--- src/rtl/ps2_rx_fifo.sv ---
// PS/2 device-to-host receiver: synchronises the pins, deframes 11-bit frames with
// start/stop/odd-parity checks and a mid-frame timeout, and queues good bytes in a FIFO.
module ps2_rx_fifo #(
  parameter int ADDR_W      = 3,
  parameter int SYNC_STAGES = 3,
  parameter int TIMEOUT     = 50000
) (
  input  logic              i_clk,
  input  logic              i_clr,
  input  logic              i_ps2_clk,
  input  logic              i_ps2_data,
  input  logic              i_nextdata_n,
  output logic [7:0]        o_data,
  output logic              o_ready,
  output logic              o_overflow,
  output logic [ADDR_W:0]   o_count,
  output logic              o_parity_err,
  output logic              o_frame_err
);

  // state  | meaning
  // S_IDLE | bitcnt=0, waiting for the start-bit falling edge
  // S_RECV | bitcnt 1..10, shifting frame bits in LSB first

  localparam int DEPTH = 2 ** ADDR_W;
  localparam int TMO_W = $clog2(TIMEOUT + 1);
  localparam logic [TMO_W-1:0]  TMO_LAST = TMO_W'(TIMEOUT - 1);
  localparam logic [ADDR_W:0]   FULL_CNT = (ADDR_W + 1)'(DEPTH);

  typedef enum logic {S_IDLE, S_RECV} state_t;

  logic [SYNC_STAGES-1:0] r_clk_sync;
  logic [SYNC_STAGES-1:0] r_data_sync;
  logic                   r_clk_prev;
  logic                   w_clk_s;
  logic                   w_data_s;
  logic                   w_fall;

  state_t                 r_state;
  logic [3:0]             r_bitcnt;
  logic [9:0]             r_shift;
  logic [TMO_W-1:0]       r_tmo;
  logic                   r_parity_err;
  logic                   r_frame_err;

  logic                   w_last;
  logic [7:0]             w_byte;
  logic                   w_frame_bad;
  logic                   w_par_bad;
  logic                   w_push;

  logic [7:0]             r_mem [DEPTH];
  logic [ADDR_W-1:0]      r_wptr;
  logic [ADDR_W-1:0]      r_rptr;
  logic [ADDR_W:0]        r_count;
  logic                   r_overflow;
  logic                   w_pop;
  logic                   w_full;
  logic                   w_wr;

  assign w_clk_s  = r_clk_sync[SYNC_STAGES-1];
  assign w_data_s = r_data_sync[SYNC_STAGES-1];
  assign w_fall   = r_clk_prev & ~w_clk_s;

  // Flops reset to 1 so a reset never manufactures a falling edge on an idle bus
  always_ff @(posedge i_clk) begin
    if (i_clr) begin
      r_clk_sync  <= '1;
      r_data_sync <= '1;
      r_clk_prev  <= 1'b1;
    end else begin
      r_clk_sync  <= {r_clk_sync[SYNC_STAGES-2:0], i_ps2_clk};
      r_data_sync <= {r_data_sync[SYNC_STAGES-2:0], i_ps2_data};
      r_clk_prev  <= w_clk_s;
    end
  end

  // After ten samples r_shift holds {parity, data[7:0], start}; the stop bit is the live sample
  assign w_last      = (r_state == S_RECV) && w_fall && (r_bitcnt == 4'd10);
  assign w_byte      = r_shift[8:1];
  assign w_frame_bad = r_shift[0] | ~w_data_s;
  assign w_par_bad   = ~(^{w_byte, r_shift[9]});
  assign w_push      = w_last & ~w_frame_bad & ~w_par_bad;

  always_ff @(posedge i_clk) begin
    if (i_clr) begin
      r_state      <= S_IDLE;
      r_bitcnt     <= 4'd0;
      r_shift      <= 10'd0;
      r_tmo        <= '0;
      r_parity_err <= 1'b0;
      r_frame_err  <= 1'b0;
    end else begin
      r_parity_err <= 1'b0;
      r_frame_err  <= 1'b0;
      case (r_state)
        S_IDLE: begin
          r_tmo <= '0;
          if (w_fall) begin
            r_shift  <= {w_data_s, r_shift[9:1]};
            r_bitcnt <= 4'd1;
            r_state  <= S_RECV;
          end
        end
        S_RECV: begin
          if (w_fall) begin
            r_tmo <= '0;
            if (r_bitcnt == 4'd10) begin
              r_bitcnt <= 4'd0;
              r_state  <= S_IDLE;
              if (w_frame_bad)
                r_frame_err <= 1'b1;
              else if (w_par_bad)
                r_parity_err <= 1'b1;
            end else begin
              r_shift  <= {w_data_s, r_shift[9:1]};
              r_bitcnt <= r_bitcnt + 4'd1;
            end
          end else if (r_tmo == TMO_LAST) begin
            r_tmo       <= '0;
            r_bitcnt    <= 4'd0;
            r_state     <= S_IDLE;
            r_frame_err <= 1'b1;
          end else begin
            r_tmo <= r_tmo + TMO_W'(1);
          end
        end
        default: begin
          r_state  <= S_IDLE;
          r_bitcnt <= 4'd0;
        end
      endcase
    end
  end

  // A pop on the same edge as a push into a full FIFO frees the slot being written
  assign w_pop  = ~i_nextdata_n & (r_count != '0);
  assign w_full = (r_count == FULL_CNT);
  assign w_wr   = w_push & (~w_full | w_pop);

  always_ff @(posedge i_clk) begin
    if (w_wr)
      r_mem[r_wptr] <= w_byte;
  end

  always_ff @(posedge i_clk) begin
    if (i_clr) begin
      r_wptr     <= '0;
      r_rptr     <= '0;
      r_count    <= '0;
      r_overflow <= 1'b0;
    end else begin
      if (w_wr)
        r_wptr <= r_wptr + ADDR_W'(1);
      if (w_pop)
        r_rptr <= r_rptr + ADDR_W'(1);
      case ({w_wr, w_pop})
        2'b10:   r_count <= r_count + (ADDR_W + 1)'(1);
        2'b01:   r_count <= r_count - (ADDR_W + 1)'(1);
        default: r_count <= r_count;
      endcase
      if (w_pop)
        r_overflow <= 1'b0;
      else if (w_push && w_full)
        r_overflow <= 1'b1;
    end
  end

  assign o_data       = r_mem[r_rptr];
  assign o_ready      = (r_count != '0);
  assign o_count      = r_count;
  assign o_overflow   = r_overflow;
  assign o_parity_err = r_parity_err;
  assign o_frame_err  = r_frame_err;

endmodule

--- config.mk ---
export PLATFORM = asap7
export DESIGN_NAME = ps2_rx_fifo
export DESIGN_NICKNAME = d
export VERILOG_FILES = /design/src/rtl/ps2_rx_fifo.sv
export SDC_FILE = /design/constraint.sdc
export NUM_CORES = 1
export LEC_CHECK = 0
export ABC_AREA = 1
export BUFFER_PORTS_ARGS = -buffer_cell BUFx2_ASAP7_75t_R
export CAP_MARGIN = 15
export CORE_UTILIZATION = 45
export CORNER = BC
export CTS_CLUSTER_SIZE = 20
export DETAILED_ROUTE_END_ITERATION = 8
export SLEW_MARGIN = 20
export SYNTH_ARGS = -nofsm -noshare
export SYNTH_HDL_FRONTEND = slang
export SYNTH_SLANG_ARGS = --single-unit
export TNS_END_PERCENT = 50
--- constraint.sdc ---
# times in ps, capacitances in fF
create_clock -name i_clk -period 280 [get_ports i_clk]
set_input_delay 14 -clock i_clk [delete_from_list [all_inputs] [get_ports i_clk]]
set_output_delay 14 -clock i_clk [all_outputs]
set_load 1 [all_outputs]
==> flow_summary.json, run 1 <==
{
  "outcome": "completed",
  "wl_per_cell_um": 2.03,
  "groute.usage.overall_pct": 8.63,
  "cts_resized": 0,
  "cts_tree": "built",
  "slew_violations": 0,
  "synthArstFlopShare_pct": 0,
  "critPathLaunch": "r_shift[2]",
  "synth_top_area_cell": "DFFHQNx1",
  "cp_max_fo": 4,
  "first_pass_iters": 4,
  "vias": 5895,
  "synth.avg_cell_area_um2": 0.124,
  "power_density_nw_per_um2": 19700,
  "post-route-min-period_ps": 259,
  "synth_seq_area_share_pct": 39.9,
  "fmaxAchievable_ghz": 3.87,
  "layout_commonest_cell": "DFFHQNx1",
  "final_hold_viol_count": 0,
  "dieArea_um2": 251,
  "overflow": 0,
  "cts_sinks": 118,
  "drv.max_cap_violation_count": 0,
  "root_buffer": "BUFx4",
  "place.gp.congestion": 0.548,
  "first_global_vias": 5640,
  "p_leak_uw": 0.0628,
  "clockBufferDepth": 2,
  "drive_gt1_share_pct": 24.6,
  "worst_ep_arrival_time_ps": 309,
  "synth-main-ff-cell": "DFFHQNx1",
  "port_buffers": 20,
  "synth_top_area_share_pct": 39.9,
  "layout_common_cells": "DFFHQNx1, AO21x1, NOR2x1, INVx1, NAND2x1",
  "final_nets": 725,
  "drc": 0,
  "critPathRequiredTime_ps": 331,
  "synth_cells": 695,
  "grt_first_pass_wirelength_mm": 2.74,
  "fin_skew_ps": 3.43,
  "synth_seq_cells": 118,
  "grt_max_degree": 33,
  "yosys-top-cells-area": "DFFHQNx1, AO21x1, NOR2x1",
  "netlist_area_um2": 86.3,
  "drt-initial-drc-count": 130,
  "tightest_slew_ps": 124,
  "die_w_um": 15.9,
  "min_from": "i_ps2_clk",
  "synthToLayoutAreaGrowth_pct": 10.4,
  "dp_hpwl_mm": 1.12,
  "setup_ws_ps": 21.5,
  "clock_latency_ps": 61,
  "worstSetupPathType": "reg -> reg",
  "startpoint_type": "flop",
  "design_area_um2": 95.3,
  "wl_m4_um": 127,
  "endpoint_kind": "flop",
  "min_path_type": "in -> reg",
  "pre_cts_slack_ps": 20.5,
  "synth_fp_nets": 701,
  "diodes": 0,
  "cts_max_level": 4,
  "vias_per_cell": 7.07,
  "yosysWarningCount": 1,
  "dr_wl_m3_um": 840,
  "fin_crit_sh_pct": 92.3,
  "tns_ps": 0,
  "start_util_pct": 45.4,
  "path_clk_slew_ps": 11,
  "synth_cell_types": 29,
  "ir_drop_mv": 4.29,
  "drt_wl_total_mm": 1.70,
  "reg2reg_from": "r_shift[2]",
  "setup_viol": 0,
  "cts_buffers": 17,
  "hold_buffers": 10,
  "ioPinCount": 21,
  "place_area_um2": 89.1,
  "whs_ps": 2.91,
  "slew-limit-headroom_pct": 61.1,
  "core_area_um2": 190,
  "fp-row-count": 51,
  "rsz0062_at_grt": "false",
  "wl_m2_um": 705,
  "dieHeight_um": 15.9,
  "ant_nets": 0,
  "cts_setup_buffers": 0
}
## through the flow
step	util, %	cells	power, uW
floorplan	-	695	1050
global placement	46.8	791	1130
detailed placement	46.8	791	1130
CTS	50.0	833	1890
global route	50.1	834	1930
finish	50.1	834	1880
## routing by layer
layer	vias up	share of wire [%]	GRT usage (%)
M1	2403	-	-
M2	3225	42	20.2
M3	243	50	17.5
M4	24	7.5	2.32
M5	0	1.3	1.87
M6	0	0	0
M7	-	0	0
## cell usage after synthesis (2+ instances only)
library cell  number
DFFHQNx1         118
AO21x1           102
NOR2x1            82
INVx1             64
NAND2x1           54
OA21x2            53
AND4x1            51
BUFx2             40
AND3x1            26
OAI21x1           18
AOI21x1           17
OA211x2           11
AND2x2            10
OR4x1              9
XOR2x2             8
BUFx3              7
NAND2x2            3
NAND3x1            3
OR2x2              3
XNOR2x2            3
AND5x1             2
AO21x2             2
OR5x1              2
XOR2x1             2
## power breakdown
| part | total [uW] | internal (uW) | switching [uW] |
|---|---|---|---|
| Combinational | 432 | 214 | 218 |
| Sequential | 681 | 669 | 12.6 |
| Clock | 764 | 491 | 273 |
| Total | 1880 | 1370 | 503 |
## path summary, 6_finish.rpt
| kind | to | slack, ps | depth (start not counted) |
|---|---|---|---|
| min reg2reg | r_data_sync[1] | 31 | 1 |
| max reg2reg | o_count[2] | 21 | 12 |
| min | r_clk_sync[0] | 3 | 5 |
| max | o_count[2] | 21 | 12 |
## sequential cells by signal, summed over array words and instances (netlist names), 3 cells and up, named ones only
signal / cells
r_tmo: 16
r_wptr: 3
r_shift: 10
r_bitcnt: 4
r_rptr: 3
o_count: 4
r_data_sync: 3
r_mem: 64
r_clk_sync: 3
## cell type report
class | instances | area, um2
fill | 960 | 95.1
multi-input combinational | 464 | 45.4
sequential | 118 | 34.4
clock buffer | 28 | 5.03
timing repair buffer | 53 | 4.30
tap | 102 | 2.97
inverter | 65 | 2.86
clock inverter | 4 | 0.321
## cells by family (layout without fill, tap and decap cells)
logic type,after synthesis,after routing,share of synthesized area (%)
AND/OR/NAND/NOR,247,247,26.8
adder cells (fa/ha/maj),1,1,0.236
buffers and inverters,113,150,7.57
AO/OA/AOI/OAI,203,203,23.0
flip-flops,118,118,39.9
XOR/XNOR,13,13,2.45
## worst max-delay path, cell delays in order (launching register included)
cell,delay (ps)
DFFHQNx1,46
XOR2x1,31
XOR2x2,35
NAND2x1,8
AOI21x1,10
OAI21x1,14
NAND2x1,15
INVx1,11
FAx1,21
OA21x2,21
AOI21x1,9
AND2x2,18
NOR2x1,7
Power figures use the tool's default switching activity.
==> run 2, diff against run 1 <==
--- a/config.mk
+++ b/config.mk
@@ -12,7 +12,7 @@
 export CORNER = BC
 export CTS_CLUSTER_SIZE = 20
 export DETAILED_ROUTE_END_ITERATION = 8
-export SLEW_MARGIN = 20
+export PLACE_DENSITY_LB_ADDON = 0.08
 export SYNTH_ARGS = -nofsm -noshare
 export SYNTH_HDL_FRONTEND = slang
 export SYNTH_SLANG_ARGS = --single-unit
==> flow_summary.json, run 2 (synthesis results as in run 1) <==
{
  "fin_skew_ps": 4.95,
  "drt_wl_total_mm": 1.73,
  "place_area_um2": 89.4,
  "min_from": "i_clr",
  "reg2regPathDepth": 9,
  "vias": 5879,
  "critPathRequiredTime_ps": 338,
  "power_density_nw_per_um2": 21500,
  "hold_buffers": 12,
  "worstSetupPathType": "reg -> reg",
  "vias_per_cell": 7.02,
  "layout_commonest_cell": "DFFHQNx1",
  "rrSetupSlack_ps": 16,
  "drive_gt1_share_pct": 25.0,
  "grt_max_degree": 43,
  "groute.usage.overall_pct": 8.73,
  "tns_ps": 0,
  "drv.max_cap_violation_count": 0,
  "final_hold_viol_count": 0,
  "cts_setup_buffers": 0,
  "dieHeight_um": 15.9,
  "endpoint_kind": "flop",
  "setup_viol": 0,
  "slew-limit-headroom_pct": 62.4,
  "rr_endpoint": "r_mem[5][5]",
  "cts_max_level": 4,
  "fin_util_pct": 51.1,
  "startpoint_type": "flop",
  "wl_per_cell_um": 2.06,
  "dp_cells": 794,
  "top_register": "r_mem",
  "core_area_um2": 190,
  "cp_max_fo": 42,
  "port_buffers": 20,
  "path_clk_slew_ps": 11,
  "largest_register_ffs": 64,
  "drt-initial-drc-count": 144,
  "ioPinCount": 21,
  "cts_buffers": 17,
  "whs_ps": 6.65,
  "outcome": "completed",
  "nFillCells": 973,
  "design_area_um2": 97.3,
  "ir_drop_mv": 5.01,
  "root_buffer": "BUFx4",
  "min_path_type": "in -> reg",
  "fp-row-count": 51,
  "clockBufferDepth": 2,
  "first_global_vias": 5660,
  "fin_crit_sh_pct": 94.3,
  "stdcell_count": 838,
  "diodes": 0,
  "place.gp.congestion": 0.532,
  "critPathLaunch": "r_shift[3]",
  "tightest_slew_ps": 120,
  "drc": 0,
  "fmaxAchievable_ghz": 3.79,
  "worst_ep_arrival_time_ps": 322,
  "min_to": "o_frame_err",
  "cts_tree": "built",
  "reg2reg_from": "r_shift[3]",
  "dp_hpwl_mm": 1.10,
  "synthToLayoutAreaGrowth_pct": 12.7,
  "start_util_pct": 45.4,
  "top_regs": "r_mem (64), r_tmo (16), r_shift (10)",
  "die_w_um": 15.9,
  "dieArea_um2": 251,
  "hold-path-cell-count": 5,
  "overflow": 0,
  "slew_violations": 0,
  "ant_nets": 0,
  "rsz0062_at_grt": "false",
  "grt_first_pass_wirelength_mm": 2.74,
  "post-route-min-period_ps": 264,
  "cts_resized": 0,
  "p_leak_uw": 0.0652,
  "layout_common_cells": "DFFHQNx1, AO21x1, NOR2x1, INVx1, NAND2x1",
  "cts_sinks": 118,
  "clock_latency_ps": 63,
  "first_pass_iters": 4,
  "final_nets": 729
}
[run 2: cell count changes in the layout (fill, tap and decap cells not counted)]
cell and change:
BUFx24 +5, BUFx3 +3, BUFx4f -4
[run 2: power breakdown]
group          internal [uW]  leakage, uW  switching, uW  total [uW]
clock network            690      0.00676            290         980
logic                    214       0.0416            218         432
registers                668       0.0169           12.0         680
[run 2: worst max path at each step]
stage	endpoint	slack [ps]	cells after the start
3_5_place_dp	o_count[2]	16	12
6_report	r_mem[5][5]	16	9
4_1_cts	o_count[2]	17	12
2_1_floorplan	o_count[2]	27	12
5_1_grt	o_count[2]	7	12
3_3_place_gp	o_count[2]	20	12
[run 2: per-stage QoR]
| step | total power [uW] | setup slack, ps |
|---|---|---|
| after floorplan | 1050 | 27.3 |
| after global placement | 1130 | 19.6 |
| after detailed placement | 1130 | 15.8 |
| after CTS | 2110 | 17.2 |
| after global routing | 2140 | 6.90 |
| final | 2090 | 16.0 |
[run 2: cell type report]
class | instances | area (um2) | share of cell area [%]
flip-flops and latches | 118 | 34.4 | 35.4
clock buffers | 28 | 6.68 | 6.86
clock inverters | 4 | 0.321 | 0.330
multi-input cells | 464 | 45.4 | 46.7
well taps | 102 | 2.97 | 3.06
repair buffers | 57 | 4.64 | 4.77
inverters | 65 | 2.86 | 2.94
[run 2: layer usage]
metal / track usage (%) / vias up / routed length, um
M6: 0 / 0 / 0
M5: 2.43 / 0 / 31
M4: 2.04 / 32 / 95
M2: 18.6 / 3209 / 694
M3: 19.1 / 228 / 908
M7: 0 / - / 0
M1: - / 2410 / -
[run 2: critical path, cell delays in order, from the launching register on]
cell and delay [ps]:
DFFHQNx1 51, XOR2x1 32, XOR2x1 23, NOR2x1 11, OAI21x1 13, NAND2x1 14, AND3x4 27, BUFx6f 22
AND4x1 33, NOR2x1 9
==> run 3, diff against run 2 <==
--- a/config.mk
+++ b/config.mk
@@ -10,7 +10,7 @@
 export CAP_MARGIN = 15
 export CORE_UTILIZATION = 45
 export CORNER = BC
-export CTS_CLUSTER_SIZE = 20
+export CTS_CLUSTER_SIZE = 24
 export DETAILED_ROUTE_END_ITERATION = 8
 export PLACE_DENSITY_LB_ADDON = 0.08
 export SYNTH_ARGS = -nofsm -noshare
==> constraint.sdc (replaced) <==
# times in ps, capacitances in fF
create_clock -name i_clk -period 280 [get_ports i_clk]
set_input_delay 56 -clock i_clk [delete_from_list [all_inputs] [get_ports i_clk]]
set_output_delay 56 -clock i_clk [all_outputs]
set_load 1 [all_outputs]
==> flow_summary.json, run 3 (synthesis results as in run 1) <==
{
  "port_buffers": 20,
  "top_regs": "r_mem (64), r_tmo (16), r_shift (10)",
  "hold_buffers": 0,
  "layout_common_cells": "DFFHQNx1, AO21x1, NOR2x1, INVx1, NAND2x1",
  "pre_cts_slack_ps": 15.3,
  "path_clk_slew_ps": 12,
  "slew-limit-headroom_pct": 62.0,
  "worstSetupPathType": "reg -> out",
  "stdcell_count": 830,
  "clock_latency_ps": 62,
  "drc": 0,
  "dieHeight_um": 15.9,
  "cts_buffers": 17,
  "share_comb_of_total_power_pct": 23.7,
  "intPower_uw": 1360,
  "place_area_um2": 89.3,
  "final_hold_viol_count": 0,
  "fp-row-count": 51,
  "wl_per_cell_um": 2.14,
  "layout_commonest_cell": "DFFHQNx1",
  "grt_first_pass_wirelength_mm": 2.75,
  "vias": 5973,
  "dp_cells": 791,
  "tightest_slew_ps": 121,
  "start_util_pct": 45.4,
  "drt-initial-drc-count": 117,
  "cts_tree": "built",
  "die_w_um": 15.9,
  "power_density_nw_per_um2": 19900,
  "startpoint_type": "flop",
  "synthToLayoutAreaGrowth_pct": 11.2,
  "first_pass_iters": 4,
  "swShare_pct": 28.8,
  "slew_violations": 0,
  "p_clk_share_pct": 40.7,
  "worst_ep_arrival_time_ps": 221,
  "cts_sinks": 118,
  "clockBufferDepth": 2,
  "overflow": 0,
  "fin_crit_sh_pct": 98.8,
  "final_nets": 721,
  "endpoint_kind": "primary output",
  "power.net_switching_uw": 550,
  "critPathRequiredTime_ps": 224,
  "whs_ps": 7.94,
  "dp_hpwl_mm": 1.14,
  "tns_ps": 0,
  "design_area_um2": 96.0,
  "setup_ws_ps": 3.35,
  "setup_viol": 0,
  "min_path_type": "in -> reg",
  "core_area_um2": 190,
  "fin_skew_ps": 4.54,
  "grt_max_degree": 49,
  "cts_max_level": 4,
  "largest_register_ffs": 64,
  "ioPinCount": 21,
  "drive_gt1_share_pct": 24.6,
  "outcome": "completed",
  "rsz0062_at_grt": "true",
  "diodes": 0,
  "top_register": "r_mem",
  "dieArea_um2": 251,
  "post-route-min-period_ps": 277,
  "place.gp.congestion": 0.540,
  "nFillCells": 1000,
  "root_buffer": "BUFx4",
  "ir_drop_mv": 5.71,
  "fmaxAchievable_ghz": 3.61,
  "vias_per_cell": 7.20,
  "groute.usage.overall_pct": 8.68,
  "pwr-share-seq_pct": 35.7,
  "drv.max_cap_violation_count": 0,
  "cp_max_fo": 8,
  "drt_wl_total_mm": 1.77,
  "p_leak_uw": 0.0647,
  "first_global_vias": 5622,
  "ant_nets": 0
}
[run 3: changes by cell type in the layout (fill, tap and decap cells not counted), moves of 2 or more]
cell	before	now
BUFx2	33	18
BUFx6f	2	7
INVx5	1	6
BUFx24	5	1
BUFx3	23	19
BUFx12	4	2
BUFx4f	1	3
INVx1	64	62
[run 3: routing by layer]
metal  global-route usage, %  vias to the layer above  wire, um
M2                      19.8                     3317       728
M4                      2.34                       23       110
M3                      18.2                      238       907
M6                         0                        0         0
M7                         0                        -         0
M1                         -                     2395         -
M5                      1.75                        0        26
[run 3: per-stage QoR]
step / power, uW / util (%)
3_3_place_gp: 1130 / 46.9
6_report: 1910 / 50.5
3_5_place_dp: 1130 / 46.9
5_1_grt: 1960 / 50.5
4_1_cts: 1900 / 49.9
2_1_floorplan: 1050 / -
[run 3: final timing paths]
| kind | from | endpoint | slack [ps] | cells after the start |
|---|---|---|---|---|
| min reg2reg | r_clk_sync[0] | r_clk_sync[1] | 29 | 1 |
| max | flop | o_data[4] | 3 | 7 |
| min | i_ps2_clk | r_clk_sync[0] | 8 | 2 |
| max reg2reg | r_shift[3] | o_count[2] | 16 | 12 |
[run 3: cell type report]
cell class / count / area [um2] / share of cell area, %
sequential: 118 / 34.4 / 35.8
timing repair buffer: 48 / 4.59 / 4.78
inverter: 65 / 2.93 / 3.05
tap: 102 / 2.97 / 3.10
clock buffer: 21 / 4.39 / 4.57
clock inverter: 11 / 1.24 / 1.29
multi-input combinational: 464 / 45.4 / 47.3
timing repair inverter: 1 / 0.0875 / 0.0911
[run 3: worst max-delay path, stage by stage (launching register included)]
cell and delay [ps]:
DFFHQNx2 51, BUFx6f 18, BUFx12f 12, AO21x1 16, AO21x1 17, AO21x1 16
NAND2x1 10, BUFx3 13
[run 3: power groups by stage]
stage	logic (uW)	clock network [uW]	registers [uW]
2_1_floorplan	355	0	700
3_3_place_gp	431	0	700
3_5_place_dp	433	0	701
4_1_cts	434	785	681
5_1_grt	472	810	682
6_report	452	778	682
[run 3: repair_timing]
item	CTS	global route
resized for setup	6	14
cloned	0	3
setup buffers	0	4
pin swaps	0	3
endpoints found under the setup margin	8	8
